===== src/rtl/mig_tg_pkg.sv =====
// mig_tg_pkg: shared types and constants for the MIG
// traffic generator / checker.
package mig_tg_pkg;

  typedef enum logic [2:0] {
    IDLE,
    WRITE,
    W2R,
    READ,
    DRAIN,
    FINISH
  } state_t;

  localparam logic [1:0] PAT_INC2  = 2'd0;
  localparam logic [1:0] PAT_ADDR  = 2'd1;
  localparam logic [1:0] PAT_WALK1 = 2'd2;
  localparam logic [1:0] PAT_ALT   = 2'd3;

  localparam logic [2:0] CMD_WRITE = 3'b000;
  localparam logic [2:0] CMD_READ  = 3'b001;

endpackage


===== src/rtl/mig_tg_pattern.sv =====
// mig_tg_pattern: combinational data pattern for beat idx
// at beat address addr.
import mig_tg_pkg::*;

module mig_tg_pattern #(
  parameter int DATA_W = 256,
  parameter int ADDR_W = 29,
  parameter int CNT_W  = 16
) (
  input  logic [CNT_W-1:0]  idx,
  input  logic [ADDR_W-1:0] addr,
  input  logic [1:0]        sel,
  output logic [DATA_W-1:0] data
);

  localparam int REP = DATA_W / ADDR_W + 1;

  logic [31:0] pos;

  assign pos = 32'(idx) % 32'(DATA_W);

  always_comb begin
    data = '0;
    unique case (sel)
      PAT_INC2:  data = DATA_W'({idx, 1'b0});
      PAT_ADDR:  data = DATA_W'({REP{addr}});
      PAT_WALK1: data = DATA_W'(1) << pos;
      PAT_ALT:   data = {DATA_W{idx[0]}};
      default:   data = '0;
    endcase
  end

endmodule


===== config.mk =====
export PLATFORM = ihp-sg13g2
export DESIGN_NAME = mig_tg_pattern
export DESIGN_NICKNAME = d
export VERILOG_FILES = /design/src/rtl/mig_tg_pkg.sv /design/src/rtl/mig_tg_pattern.sv
export SDC_FILE = /design/constraint.sdc
export NUM_CORES = 1
export LEC_CHECK = 0
export BUFFER_PORTS_ARGS = -buffer_cell sg13g2_buf_2
export CAP_MARGIN = 10
export CORE_MARGIN = 20
export CORE_UTILIZATION = 45
export DETAILED_ROUTE_END_ITERATION = 12
export PLACE_DENSITY = 0.89
export SLEW_MARGIN = 40
export SYNTH_ARGS = -nofsm -noshare
export SYNTH_HDL_FRONTEND = slang
export SYNTH_SLANG_ARGS = --single-unit

===== constraint.sdc =====
create_clock -name vclk -period 1
set_input_delay 0 -clock vclk [all_inputs]
set_output_delay 0 -clock vclk [all_outputs]
set_load 0.01 [all_outputs]

===== ihp-sg13g2_excerpts/config.mk =====
# From ihp-sg13g2/config.mk (excerpt)
# The design's config.mk overrides what is set with ?=.
export DONT_USE_CELLS += \
sg13g2_lgcp_1 \
sg13g2_sighold \
sg13g2_slgcp_1 \
sg13g2_dfrbp_2
export MIN_ROUTING_LAYER    ?= Metal2
export MAX_ROUTING_LAYER    ?= Metal5

===== ihp-sg13g2_excerpts/tech.lef =====
# From ihp-sg13g2/lef/sg13g2_tech.lef (excerpt)
LAYER Metal1
  TYPE ROUTING ;
  DIRECTION HORIZONTAL ;
  PITCH 0.42 ;
  WIDTH 0.16 ;
END Metal1
LAYER Metal2
  TYPE ROUTING ;
  DIRECTION VERTICAL ;
  PITCH 0.48 ;
  WIDTH 0.20 ;
END Metal2
LAYER Metal3
  TYPE ROUTING ;
  DIRECTION HORIZONTAL ;
  PITCH 0.42 ;
  WIDTH 0.20 ;
END Metal3
LAYER Metal4
  TYPE ROUTING ;
  DIRECTION VERTICAL ;
  PITCH 0.48 ;
  WIDTH 0.20 ;
END Metal4
LAYER Metal5
  TYPE ROUTING ;
  DIRECTION HORIZONTAL ;
  PITCH 0.42 ;
  WIDTH 0.20 ;
END Metal5
# From ihp-sg13g2/lef/sg13g2_stdcell.lef (excerpt)
SITE CoreSite
  CLASS CORE ;
  SIZE 0.48 BY 3.78 ;
END CoreSite

===== ihp-sg13g2_excerpts/setRC.tcl =====
# From ihp-sg13g2/setRC.tcl (excerpt)
# kohm/um and pF/um, for estimates until the routed wires are extracted.
set_layer_rc -layer Metal2 -resistance 2.53519E-03 -capacitance 1.69121E-04
set_layer_rc -layer Metal3 -resistance 1.54329E-03 -capacitance 1.82832E-04
set_layer_rc -layer Metal4 -resistance 6.31424E-04 -capacitance 1.66454E-04
set_layer_rc -layer Metal5 -resistance 6.84051E-04 -capacitance 8.57431E-05
set_wire_rc -signal -resistance 2.07259E-03 -capacitance 1.73072E-04
set_wire_rc -clock -resistance 2.48603E-03 -capacitance 1.44812E-04

===== ihp-sg13g2_excerpts/cells.lib =====
/* Parts of the Liberty data used for synthesis and timing (excerpt, values as in the source).
   Cells: for some kinds of gate, the type with the most total area after synthesis (run 1). Some
   cells of the worst setup path after synthesis (run 1) are included. Some of that path's arcs have
   their delay table, with only the index points near the path's slews and loads. Other cells,
   attributes and tables are omitted. */
/* ihp-sg13g2/lib/sg13g2_stdcell_typ_1p20V_25C.lib */
library (sg13g2_stdcell_typ_1p20V_25C) {
  delay_model : table_lookup;
  capacitive_load_unit (1,pf);
  leakage_power_unit : "1pW";
  time_unit : "1ns";
  voltage_unit : "1V";
  nom_temperature : 25;
  nom_voltage : 1.2;
  operating_conditions (sg13g2_stdcell_typ_1p20V_25C) {
    process : 1;
    temperature : 25;
    voltage : 1.2;
  }
  lu_table_template (TIMING_DELAY_7x7ds1) {
    variable_1 : input_net_transition;
    variable_2 : total_output_net_capacitance;
  }
  cell (sg13g2_buf_16) {
    area : 45.36;
    pin (X) {
      direction : "output";
      function : "A";
      timing () {
        related_pin : "A";
        timing_sense : positive_unate;
        timing_type : combinational;
        cell_rise (TIMING_DELAY_7x7ds1) {
          index_1 ("0.0186, 0.0966");
          index_2 ("0.001, 0.3744, 0.624");
          values ( \
            "0.0559696, 0.129942, 0.174003", \
            "0.09361, 0.168776, 0.212744" \
          );
        }
        cell_fall (TIMING_DELAY_7x7ds1) {
          index_1 ("0.0186, 0.0966, 0.174");
          index_2 ("0.001, 0.3744, 0.624");
          values ( \
            "0.0631229, 0.12956, 0.165312", \
            "0.100157, 0.167888, 0.203552", \
            "0.124746, 0.194519, 0.230303" \
          );
        }
      }
    }
    pin (A) {
      direction : "input";
      capacitance : 0.0170499;
      rise_capacitance : 0.0173358;
      fall_capacitance : 0.016764;
    }
  }
  cell (sg13g2_buf_4) {
    area : 14.5152;
    cell_leakage_power : 337.354;
    pin (X) {
      direction : "output";
      function : "A";
    }
    pin (A) {
      direction : "input";
      capacitance : 0.00370215;
      rise_capacitance : 0.0038592;
      fall_capacitance : 0.00354511;
    }
  }
  cell (sg13g2_buf_8) {
    area : 23.5872;
    pin (X) {
      direction : "output";
      function : "A";
      timing () {
        related_pin : "A";
        timing_sense : positive_unate;
        timing_type : combinational;
        cell_rise (TIMING_DELAY_7x7ds1) {
          index_1 ("0.0186, 0.0966");
          index_2 ("0.001, 0.1872, 0.312");
          values ( \
            "0.0558704, 0.128711, 0.172578", \
            "0.0936785, 0.167695, 0.211413" \
          );
        }
      }
    }
    pin (A) {
      direction : "input";
      capacitance : 0.00856578;
      rise_capacitance : 0.00870885;
      fall_capacitance : 0.00842272;
    }
  }
  cell (sg13g2_nand3_1) {
    area : 9.072;
    cell_leakage_power : 87.1848;
    pin (Y) {
      direction : "output";
      function : "!(A*B*C)";
    }
    pin (A) {
      direction : "input";
      capacitance : 0.00287977;
      rise_capacitance : 0.00291574;
      fall_capacitance : 0.0028438;
    }
    pin (B) {
      direction : "input";
      capacitance : 0.00300949;
      rise_capacitance : 0.00311491;
      fall_capacitance : 0.00290407;
    }
    pin (C) {
      direction : "input";
      capacitance : 0.00297917;
      rise_capacitance : 0.00310025;
      fall_capacitance : 0.00285809;
    }
  }
  cell (sg13g2_nand4_1) {
    area : 10.8864;
    pin (Y) {
      direction : "output";
      function : "!(A*B*C*D)";
      timing () {
        related_pin : "D";
        timing_sense : negative_unate;
        timing_type : combinational;
        cell_fall (TIMING_DELAY_7x7ds1) {
          index_1 ("0.0186, 0.0966");
          index_2 ("0.001, 0.0234, 0.039");
          values ( \
            "0.0829563, 0.26089, 0.383439", \
            "0.108794, 0.289985, 0.412895" \
          );
        }
      }
    }
    pin (A) {
      direction : "input";
      capacitance : 0.00287103;
      rise_capacitance : 0.00290247;
      fall_capacitance : 0.00283958;
    }
    pin (B) {
      direction : "input";
      capacitance : 0.00301034;
      rise_capacitance : 0.00310698;
      fall_capacitance : 0.00291369;
    }
    pin (C) {
      direction : "input";
      capacitance : 0.00302907;
      rise_capacitance : 0.00313842;
      fall_capacitance : 0.00291972;
    }
    pin (D) {
      direction : "input";
      capacitance : 0.00299934;
      rise_capacitance : 0.00312127;
      fall_capacitance : 0.00287742;
    }
  }
  cell (sg13g2_nor2_2) {
    area : 10.8864;
    pin (Y) {
      direction : "output";
      function : "!(A+B)";
      timing () {
        related_pin : "A";
        timing_sense : negative_unate;
        timing_type : combinational;
        cell_rise (TIMING_DELAY_7x7ds1) {
          index_1 ("0.0186, 0.0966, 0.174");
          index_2 ("0.001, 0.0234");
          values ( \
            "0.0393946, 0.106203", \
            "0.0627281, 0.136898", \
            "0.0745904, 0.16073" \
          );
        }
      }
    }
    pin (A) {
      direction : "input";
      capacitance : 0.00580332;
      rise_capacitance : 0.0057576;
      fall_capacitance : 0.00584904;
    }
    pin (B) {
      direction : "input";
      capacitance : 0.00560432;
      rise_capacitance : 0.00575112;
      fall_capacitance : 0.00545751;
    }
  }
  cell (sg13g2_o21ai_1) {
    area : 9.072;
    cell_leakage_power : 126.64;
    pin (Y) {
      direction : "output";
      function : "!((A1+A2)*B1)";
      timing () {
        related_pin : "A2";
        timing_sense : negative_unate;
        timing_type : combinational;
        cell_rise (TIMING_DELAY_7x7ds1) {
          index_1 ("0.174, 0.3294");
          index_2 ("0.001, 0.0234");
          values ( \
            "0.108542, 0.286795", \
            "0.138326, 0.351492" \
          );
        }
      }
    }
    pin (A1) {
      direction : "input";
      capacitance : 0.00337155;
      rise_capacitance : 0.00346418;
      fall_capacitance : 0.00327892;
    }
    pin (A2) {
      direction : "input";
      capacitance : 0.0033406;
      rise_capacitance : 0.00352754;
      fall_capacitance : 0.00315366;
    }
    pin (B1) {
      direction : "input";
      capacitance : 0.00320963;
      rise_capacitance : 0.00329962;
      fall_capacitance : 0.00311964;
    }
  }
}

# Word-level counts from Yosys, hierarchy flattened
# Cells that the tools add are included.
dict set report totals {
  memories 0
  ramBits 0
  word_cells 6
  romBits 0
  input_bits 47
  regBits 0
  latchBits 0
}
dict set report classes {
  n_mux 1
  add_sub_neg 0
  n_reduce_logical 1
  n_bitwise 0
  n_eq_ne 3
  n_mul 0
  div_mod_pow 0
  magnitude_cmp 0
  shifts 1
}
# op n
set ops {}
lappend ops {{one-hot mux 256 bit (4 select lines)} 1}
lappend ops {{<< shifter 1 x 8 -> 256 bit (first input constant)} 1}
lappend ops {{equality test 2 bit (second input constant)} 2}
lappend ops {{equality test 2 x 1 -> 1 bit (second input constant)} 1}
lappend ops {{zero test 2 bit} 1}

# Depth between registers and ports, before layout
# Gate-level depths: netlist (run 1).
dict set report logic_depth {
  word_depth 2
  ltp_mapped 7
}

# Worst setup path before layout (run 1)
# OpenSTA, ideal clock, no wires.
dict set report synth_timing {
  kind {input to output}
  from {input sel[0]}
  to {output data[127]}
  arrival_time_ns 0.673
  cell_stages 6
  n_path_buf 3
  path_slack_ns 0.327
  t_required_ns 1.000
  path_cell_list {buf_16 -> nor2_2 -> buf_8 -> buf_16 -> nand4_1 -> o21ai_1}
}
dict set report synth_between {
  elab_chain_cells 2
  word_cells_on_any_way 5
  cone_classes {eq/ne: 3; mux: 1; reduce/logical: 1}
}
# element line
set synth_rtl {}
lappend synth_rtl {{from (decl)} mig_tg_pattern.sv:12} ;# input logic [1:0] sel,
lappend synth_rtl {{equality test 2 bit (tied with other cells)} mig_tg_pattern.sv:24} ;# unique case (sel)
lappend synth_rtl {{one-hot mux 256 bit (4 select lines) *} mig_tg_pattern.sv:24}
lappend synth_rtl {{to (decl)} mig_tg_pattern.sv:13} ;# output logic [DATA_W-1:0] data
# Mark *: on every way between the ends. The rest lies on a longest branch, timed or not.

# Worst setup path after layout (run 1)
dict set report layout_timing {
  from {input idx[5]}
  to {output data[68]}
}
dict set report layout_between {
  elab_chain_cells 2
}
# element line
set layout_rtl {}
lappend layout_rtl {{from (decl)} mig_tg_pattern.sv:10} ;# input logic [CNT_W-1:0] idx,
lappend layout_rtl {{<< shifter 1 x 8 -> 256 bit} mig_tg_pattern.sv:27} ;# PAT_WALK1: data = DATA_W'(1) << pos;
lappend layout_rtl {{one-hot mux 256 bit (4 select lines)} mig_tg_pattern.sv:24}
# No other way between the ends.

# The excerpt's cells in the synthesized netlist (run 1)
# cell n area_um2
set synth_cell_usage {}
lappend synth_cell_usage {o21ai_1 269 2440.4}
lappend synth_cell_usage {nand3_1 34 308.4}
lappend synth_cell_usage {buf_4 21 304.8}
lappend synth_cell_usage {buf_8 9 212.3}
lappend synth_cell_usage {nand4_1 15 163.3}
lappend synth_cell_usage {buf_16 2 90.7}
lappend synth_cell_usage {nor2_2 3 32.7}
lappend synth_cell_usage {{types not in the excerpt (11)} 159 1521.8}
lappend synth_cell_usage {{all cells} 512 5074.4}

# Slew, load and delay along the worst setup path after synthesis (run 1)
# OpenSTA, ideal clock, no wires.
dict set report synth_launch {
  kind {input to output}
  input_arrival_ns 0.0000
}
# cell pins edges input_slew_ns fanout load_cap_pF arc_delay_ns t_out_ns
set synth_arcs {}
lappend synth_arcs {buf_16 A->X fall->fall 0.0000 9 0.0332 0.0600 0.0600}
lappend synth_arcs {nor2_2 A->Y fall->rise 0.0216 3 0.0149 0.0820 0.1420}
lappend synth_arcs {buf_8 A->X rise->rise 0.0786 10 0.0453 0.1025 0.2445}
lappend synth_arcs {buf_16 A->X rise->rise 0.0382 10 0.0311 0.0714 0.3160}
lappend synth_arcs {nand4_1 D->Y rise->fall 0.0226 4 0.0126 0.1766 0.4926}
lappend synth_arcs {o21ai_1 A2->Y fall->rise 0.1745 1 0.0100 0.1803 0.6729}
dict set report synth_capture {
  arrival_time_ns 0.6729
  t_required_ns 1.0000
  path_slack_ns 0.3271
}

==> impl_table.tex, run 1 <==
\begin{tabular}{lr}
\hline
Metric & Value \\
\hline
\multicolumn{2}{l}{\textbf{Min path}} \\
Hold WC Path Type & input port to primary output \\
\multicolumn{2}{l}{\textbf{Worst setup path}} \\
Data arrival time at the worst-slack endpoint & 990 ps \\
Worst Path Max Fanout & 8 \\
Nature of the critical path startpoint & input port \\
Critical-path cell with the highest stage delay & nand2\_1 \\
Crit. End Element & primary output \\
Crit path max-delay family & simple AND/OR/NAND/NOR gates \\
WP buf/inv & 3 \\
Most used cell, CP & buf\_2 \\
Worst-path cell chain & buf\_2 -> buf\_2 -> nor2\_1 -> nand2\_1 -> o21ai\_1 -> buf\_2 \\
Biggest cell delay along the critical path & $\sim$290 ps \\
Worst setup path class & input port to primary output \\
Required time at the endpoint of the critical path & 1000 ps \\
\multicolumn{2}{l}{\textbf{Global route}} \\
Antenna violations before repair & 0 \\
First-pass GRT wire length & between 40 and 50 mm \\
Maximum number of pins on one net before global-route repair & 9 \\
Overall fraction of global-route tracks in use & 0.1807 \\
Metal4 track demand over resource in global routing & 0.02284 \\
Vias in the first global route & 5231 \\
Metal2 Use GR & 0.4407 \\
Busiest grt layer & Metal2 \\
Metal3 usage & 0.2800 \\
Total global routing overflow & 0 \\
\multicolumn{2}{l}{\textbf{Timing}} \\
Max Fclk & about 1000 MHz \\
Final setup fails & 0 \\
Endpoints failing hold & 0 \\
Final worst path period need & 995.0 ps \\
Final Max Slew Viols & 0 \\
Slew of the pin with the lowest slew margin & $\sim$310 ps \\
Headroom to the max-slew limit & 0.8778 \\
Final Cycle Share & 0.9950 \\
Pins over their fanout limit & 0 \\
Post-Route Hold Slack & 230.7 ps \\
\multicolumn{2}{l}{\textbf{Yosys}} \\
Synth cell types & 18 \\
Syn Std Cell Area & between 5000 and 6000 um\^{}2 \\
Post-synth net total & 559 \\
Top-count cell post-synth & o21ai\_1 \\
Compound-gate portion of the synthesized area & 0.5087 \\
Area fraction of the dominant cell type after synthesis & 0.4809 \\
Largest cells by area after synthesis & o21ai\_1 (48\%), nand3\_1 (6.1\%), buf\_4 (6.0\%), buf\_2 (5.4\%), nand2\_1 (4.7\%) \\
Post-synthesis share of cell area spent on and, or, nand and nor gates & 0.2371 \\
Cell type with the highest aggregate area in the netlist & o21ai\_1 \\
Synthesized area per cell & a little under 10 um\^{}2 \\
Gate count after technology mapping & 512 \\
Xor and xnor fraction of the mapped netlist area & 0 \\
Share of synthesized area spent on multiplexers & 0.04648 \\
Share of synthesized area occupied by flip-flops and latches & 0 \\
Dominant combinational cell family by area after synthesis & compound AO/OA/AOI/OAI gates \\
Most frequent cells after synthesis & o21ai\_1 (269), nand3\_1 (34), nand2\_1 (33) \\
Count of yosys warnings during synthesis & 0 \\
\multicolumn{2}{l}{\textbf{Floorplan}} \\
Standard cell core area & 10780 um\^{}2 \\
Total die area & around 21000 um\^{}2 \\
Overall die height & 146.2 um \\
Ports & slightly above 300 \\
Horiz. Die Dim & roughly 150 um \\
Tap cell count & 0 \\
Initial core utilization & 0.4709 \\
Number of placement rows & 27 \\
\multicolumn{2}{l}{\textbf{Routing}} \\
DRT Wirelength & 31.19 mm \\
Starting DRT DRC Count & 1067 \\
Remaining antenna violation count & 0 \\
TritonRoute pass-1 iters & 5 \\
Vias/cell & just over 7 \\
Routed wire length per instance & between 30 and 40 um \\
Number of design rule violations left after detail routing & 0 \\
Vias post-DR & about 6200 \\
\multicolumn{2}{l}{\textbf{Power and ir drop}} \\
Internal power component & 616.0 uW \\
Sw Share & 0.6046 \\
Sw power & about 940 uW \\
Total combinational power & roughly 1.6 mW \\
Sequential Power Share & 0 \\
Peak supply drop & 4.385 mV \\
PwrDens & 193.1 nW/um\^{}2 \\
Leakage component of the power & 241.4 nW \\
Top pwr grp & combinational cells \\
Comb pwr share & 1.000 \\
Power dissipated in sequential cells & 0 uW \\
\multicolumn{2}{l}{\textbf{Finish}} \\
Share of post-route cells with drive strength above 1 & 0.4535 \\
Final-layout fill cell count & 551 \\
Fin util & 0.7490 \\
Non-Filler Instances & between 800 and 900 \\
Layout clock buffers & 0 \\
Number of diodes & 0 \\
Net total in the final layout & between 900 and 1000 \\
FF+latch count & 0 \\
Register cell area after layout & 0 um\^{}2 \\
Area growth syn-to-layout & 59.06\% \\
\multicolumn{2}{l}{\textbf{Placed design}} \\
Count of buffers from port buffering & 303 \\
Placed instance count & approximately 860 \\
Final GP Congestion & around 0.63 \\
Detailed Place HPWL & 25.43 mm \\
\multicolumn{2}{l}{\textbf{Job}} \\
Number of max-cap violations & 0 \\
\multicolumn{2}{l}{\textbf{Run status}} \\
Outcome & finished, final reports clean \\
\hline
\end{tabular}
==> power groups by stage <==
stage | registers (mW) | logic (mW) | clock network (mW)
after floorplan | 0 | 0.730 | 0
after global placement | 0 | 1.46 | 0
after detailed placement | 0 | 1.49 | 0
after CTS | 0 | 1.50 | 0
after global routing | 0 | 1.63 | 0
==> layer usage <==
layer,routed length (um),up-vias
Metal5,748,-
Metal4,4680,84
Metal3,13360,792
Metal2,12400,2818
Metal1,-,2549
==> repair_timing <==
| action | 4_1_cts | 5_1_grt |
|---|---|---|
| hold buffers | 0 | 0 |
| resized for setup | 1 | 22 |
| setup endpoints to repair | 3 | 132 |
| pin swaps | 1 | 12 |
| setup buffers | 0 | 14 |
==> per-stage QoR <==
stage	TNS (ps)	total power, mW	instance area [um^2]	worst slack, ps
after floorplan	0	0.7304	5075	327.1
after global placement	0	1.459	7865	33.53
after detailed placement	-14.70	1.493	7865	-12.05
after CTS	0	1.499	7869	6.909
after global routing	-183.7	1.635	8072	-36.77
final	0	1.559	8072	5.009
==> path summary, 6_finish.rpt <==
kind  startpoint       end  slack, ps  cells after the start
max       idx[5]  data[68]          5                      6
min      idx[13]  data[14]        230                      4
==> cell usage in the layout, fill, tap and decap left out, types with 12 or more instances in the layout <==
| cell | count |
|---|---|
| nand4_1 | 15 |
| buf_2 | 349 |
| nand2_2 | 12 |
| nor2b_1 | 20 |
| nand2_1 | 29 |
| buf_1 | 75 |
| nand3_1 | 34 |
| buf_4 | 19 |
| mux2_1 | 13 |
| o21ai_1 | 269 |
| a22oi_1 | 13 |
==> cells by family (layout without fill, tap and decap cells) <==
group / after synthesis / count (layout)
simple gates: 131 / 131
compound gates: 282 / 282
buf+inv: 86 / 445
mux: 13 / 13
==> final cells by class <==
class                      instances  area (um^2)  share of cell area
multi-input combinational        426         4039              0.5003
timing repair buffer             445         4033              0.4997
(Power assumes the default switching activity.)
==> run 2: changes to the inputs <==
--- a/config.mk
+++ b/config.mk
@@ -11,6 +11,7 @@
 export CORE_UTILIZATION = 45
 export DETAILED_ROUTE_END_ITERATION = 12
 export PLACE_DENSITY = 0.89
+export SETUP_SLACK_MARGIN = 0.3
 export SLEW_MARGIN = 40
 export SYNTH_ARGS = -nofsm -noshare
 export SYNTH_HDL_FRONTEND = slang
==> impl_table.tex, run 2 <==
\begin{tabular}{lr}
\hline
Metric & Value \\
\hline
\multicolumn{2}{l}{\textbf{Run status}} \\
Stopping stage & 5\_1\_grt \\
Outcome & did not finish \\
Error that halted the flow & [ERROR DPL-0033] detailed placement checks failed during check placement. \\
\multicolumn{2}{l}{\textbf{Yosys}} \\
Area fraction of the dominant cell type after synthesis & 0.4809 (unchanged) \\
Cell type with the highest aggregate area in the netlist & o21ai\_1 \\
Gate count after technology mapping & 512 (unchanged) \\
Syn Std Cell Area & 5075 um\^{}2 (unchanged) \\
Top-count cell post-synth & o21ai\_1 \\
Count of yosys warnings during synthesis & 0 (unchanged) \\
Largest cells by area after synthesis & o21ai\_1 (48\%), nand3\_1 (6.1\%), buf\_4 (6.0\%), buf\_2 (5.4\%), nand2\_1 (4.7\%) \\
Synthesized area per cell & 9.912 um\^{}2 (unchanged) \\
Share of synthesized area occupied by flip-flops and latches & 0 (unchanged) \\
Synth cell types & 18 (unchanged) \\
Post-synth net total & 559 (unchanged) \\
Most frequent cells after synthesis & o21ai\_1 (269), nand3\_1 (34), nand2\_1 (33) \\
\multicolumn{2}{l}{\textbf{Timing}} \\
Worst\_ep kind & top-level output \\
Last worst endpoint in the global-route repair\_timing & data[179] \\
\multicolumn{2}{l}{\textbf{Floorplan}} \\
Overall die height & 146.2 um (unchanged) \\
Number of placement rows & 27 (unchanged) \\
Ports & 303 (unchanged) \\
Initial core utilization & 0.4709 (unchanged) \\
Horiz. Die Dim & 146.2 um (unchanged) \\
\multicolumn{2}{l}{\textbf{Global route}} \\
Maximum number of pins on one net before global-route repair & 9 \\
Antenna violations before repair & 0 \\
\multicolumn{2}{l}{\textbf{Placed design}} \\
Final GP Congestion & 0.6304 (unchanged) \\
Detailed Place HPWL & 25.43 mm (unchanged) \\
Placed instance count & 857 (unchanged) \\
Count of buffers from port buffering & 303 (unchanged) \\
\hline
\end{tabular}
run 2: timing repair:
item / 4_1_cts
hold buffers: 0
endpoints found under the hold margin: 0
gates resized for setup: 213
endpoints found under the setup margin: 256
setup buffers: 89
pin swaps: 132
run 2: kinds of logic after synthesis:
logic type      synth area share
simple gates              0.2371
buf+inv                   0.2077
mux                      0.04648
compound gates            0.5087
run 2: stage by stage:
| step | instance area [um^2] | hold slack, ps | setup slack, ps |
|---|---|---|---|
| after floorplan | 5075 | 92.63 | 327.1 |
| after global placement | 7865 | 224.1 | 33.53 |
| after detailed placement | 7865 | 221.3 | -12.05 |
| after CTS | 10050 | 223.1 | 156.3 |
==> run 3: changes to the inputs <==
--- a/config.mk
+++ b/config.mk
@@ -8,10 +8,9 @@
 export BUFFER_PORTS_ARGS = -buffer_cell sg13g2_buf_2
 export CAP_MARGIN = 10
 export CORE_MARGIN = 20
-export CORE_UTILIZATION = 45
+export CORE_UTILIZATION = 38
 export DETAILED_ROUTE_END_ITERATION = 12
-export PLACE_DENSITY = 0.89
-export SETUP_SLACK_MARGIN = 0.3
+export PLACE_DENSITY_LB_ADDON = 0.15
 export SLEW_MARGIN = 40
 export SYNTH_ARGS = -nofsm -noshare
 export SYNTH_HDL_FRONTEND = slang
==> impl_table.tex, run 3 (synthesis results as in run 1) <==
\begin{tabular}{lr}
\hline
Metric & Value \\
\hline
\multicolumn{2}{l}{\textbf{Run status}} \\
Outcome & finished, final reports clean \\
\multicolumn{2}{l}{\textbf{Finish}} \\
Commonest non-fill, non-tap cell in the layout & buf\_2 \\
Register cell area after layout & 0 um\^{}2 \\
Area occupied by multi-input gates & 4037 um\^{}2 \\
Area growth syn-to-layout & 64.64\% \\
Final-layout fill cell count & a little under 800 \\
Net total in the final layout & 934 \\
Non-Filler Instances & 885 \\
Commonest cells after routing, fill and taps aside & buf\_2 (332), o21ai\_1 (269), buf\_1 (89) \\
FF+latch count & 0 \\
Layout clock buffers & 0 \\
Share of post-route cells with drive strength above 1 & 0.4463 \\
Number of diodes & 0 \\
\multicolumn{2}{l}{\textbf{Timing}} \\
Headroom to the max-slew limit & 0.8700 \\
Total Negative Setup Slacks & 0 ps \\
Final Max Slew Viols & 0 \\
Pins over their fanout limit & 0 \\
Final setup fails & 0 \\
Final Cycle Share & 0.9719 \\
Max Fclk & about 1000 MHz \\
Slew of the pin with the lowest slew margin & 326.0 ps \\
Endpoints failing hold & 0 \\
Final worst path period need & 971.9 ps \\
\multicolumn{2}{l}{\textbf{Floorplan}} \\
Standard cell core area & about 13000 um\^{}2 \\
Ports & 303 (unchanged) \\
Number of placement rows & 29 (+7.4\%) \\
Overall die height & 155.6 um (+6.4\%) \\
Initial core utilization & 0.4019 (-0.06901) \\
Tap cell count & 0 \\
Horiz. Die Dim & 155.6 um (+6.4\%) \\
Total die area & 24200 um\^{}2 \\
\multicolumn{2}{l}{\textbf{Worst setup path}} \\
Biggest cell delay along the critical path & 220 ps \\
Crit path max-delay family & simple AND/OR/NAND/NOR gates \\
Required time at the endpoint of the critical path & 1000 ps \\
Critical-path cell with the highest stage delay & and2\_1 \\
Nature of the critical path startpoint & input port \\
Worst Path Max Fanout & 8 \\
Most used cell, CP & buf\_2 \\
Crit. End Element & primary output \\
Data arrival time at the worst-slack endpoint & 970 ps \\
Worst setup path class & input port to primary output \\
WP buf/inv & 3 \\
Worst-path cell chain & buf\_2 -> and2\_1 -> buf\_1 -> nand3\_1 -> o21ai\_1 -> buf\_2 \\
\multicolumn{2}{l}{\textbf{Placed design}} \\
Count of buffers from port buffering & 303 (unchanged) \\
Detailed Place HPWL & 25.39 mm (-0.17\%) \\
Final GP Congestion & 0.6327 (+0.36\%) \\
Placed instance count & 861 (+0.47\%) \\
\multicolumn{2}{l}{\textbf{Routing}} \\
Amount of wire on Metal3 after detailed routing & between 15 and 20 mm \\
Number of design rule violations left after detail routing & 0 \\
TritonRoute pass-1 iters & 5 \\
Metal4 wirelength from detailed routing & 2.893 mm \\
Vias/cell & between 6 and 7 \\
Remaining antenna violation count & 0 \\
DRT Wirelength & between 30 and 40 mm \\
Starting DRT DRC Count & $\sim$600 \\
Uppermost layer routed & Metal5 \\
Vias post-DR & just under 6000 \\
Wire length the detailed router placed on Metal2 & between 10 and 15 mm \\
Routed wire length per instance & roughly 35 um \\
\multicolumn{2}{l}{\textbf{Global route}} \\
First-pass GRT wire length & between 40 and 50 mm \\
Overall fraction of global-route tracks in use & 0.1612 \\
Vias in the first global route & 5352 \\
Antenna violations before repair & 0 \\
Total global routing overflow & 0 \\
Maximum number of pins on one net before global-route repair & 9 \\
\multicolumn{2}{l}{\textbf{Min path}} \\
Number of cells on the worst hold path & 4 \\
Hold WC Path Type & input port to primary output \\
HP Start & idx[8] \\
Capture endpoint of the worst hold path & data[9] \\
\multicolumn{2}{l}{\textbf{Power and ir drop}} \\
PwrDens & between 150 and 200 nW/um\^{}2 \\
Leakage component of the power & roughly 320 nW \\
Total combinational power & 1.60 mW \\
Sw Share & 0.5886 \\
Final Power & 1.602 mW \\
Sw power & roughly 940 uW \\
Top pwr grp & combinational cells \\
Sequential Power Share & 0 \\
Internal power component & roughly 660 uW \\
Comb pwr share & 1.000 \\
Peak supply drop & about 4.4 mV \\
Power dissipated in sequential cells & 0 uW \\
\multicolumn{2}{l}{\textbf{Job}} \\
Number of max-cap violations & 0 \\
\multicolumn{2}{l}{\textbf{Clock tree}} \\
Post-CTS Hold Buffers & 0 (unchanged) \\
\hline
\end{tabular}
-- run 3: final cells by class --
type / count / share of cell area
Timing Repair Buffer: 459 / 0.5168
Multi-Input combinational cell: 426 / 0.4832
-- run 3: worst max-delay path by stage --
stage | start | to | slack (ps) | cells after the start
CTS | sel[1] | data[85] | 3 | 7
global placement | sel[1] | data[168] | -60 | 8
finish | sel[1] | data[93] | 30 | 6
floorplan | sel[0] | data[127] | 330 | 6
global route | idx[2] | data[156] | -10 | 7
detailed placement | sel[1] | data[50] | -90 | 8
-- run 3: routing by layer --
metal / global-route usage / vias to the layer above
Metal5: 0.001328 / -
Metal4: 0.009761 / 28
Metal2: 0.3780 / 2821
Metal1: - / 2581
Metal3: 0.2693 / 495
-- run 3: repair_timing --
item | 4_1_cts | 5_1_grt
gates resized for setup | 2 | 15
setup endpoints to repair | 32 | 148
setup buffers | 2 | 22
pin swaps | 2 | 14
-- run 3: power groups by stage --
stage	sequential (mW)	clock, mW	combinational [mW]
after detailed placement	0	0	1.54
after CTS	0	0	1.55
after floorplan	0	0	0.730
after global placement	0	0	1.52
after global routing	0	0	1.69
-- run 3: stage by stage --
step,hold slack [ps],cell area [um^2],setup WS [ps],util
floorplan,92.63,5075,327.1,-
global placement,218.7,8054,-57.90,0.6378
detailed placement,222.1,8054,-87.72,0.6378
CTS,223.0,8078,2.955,0.6397
global route,236.6,8355,-10.13,0.6616
finish,219.3,8355,28.11,0.6616
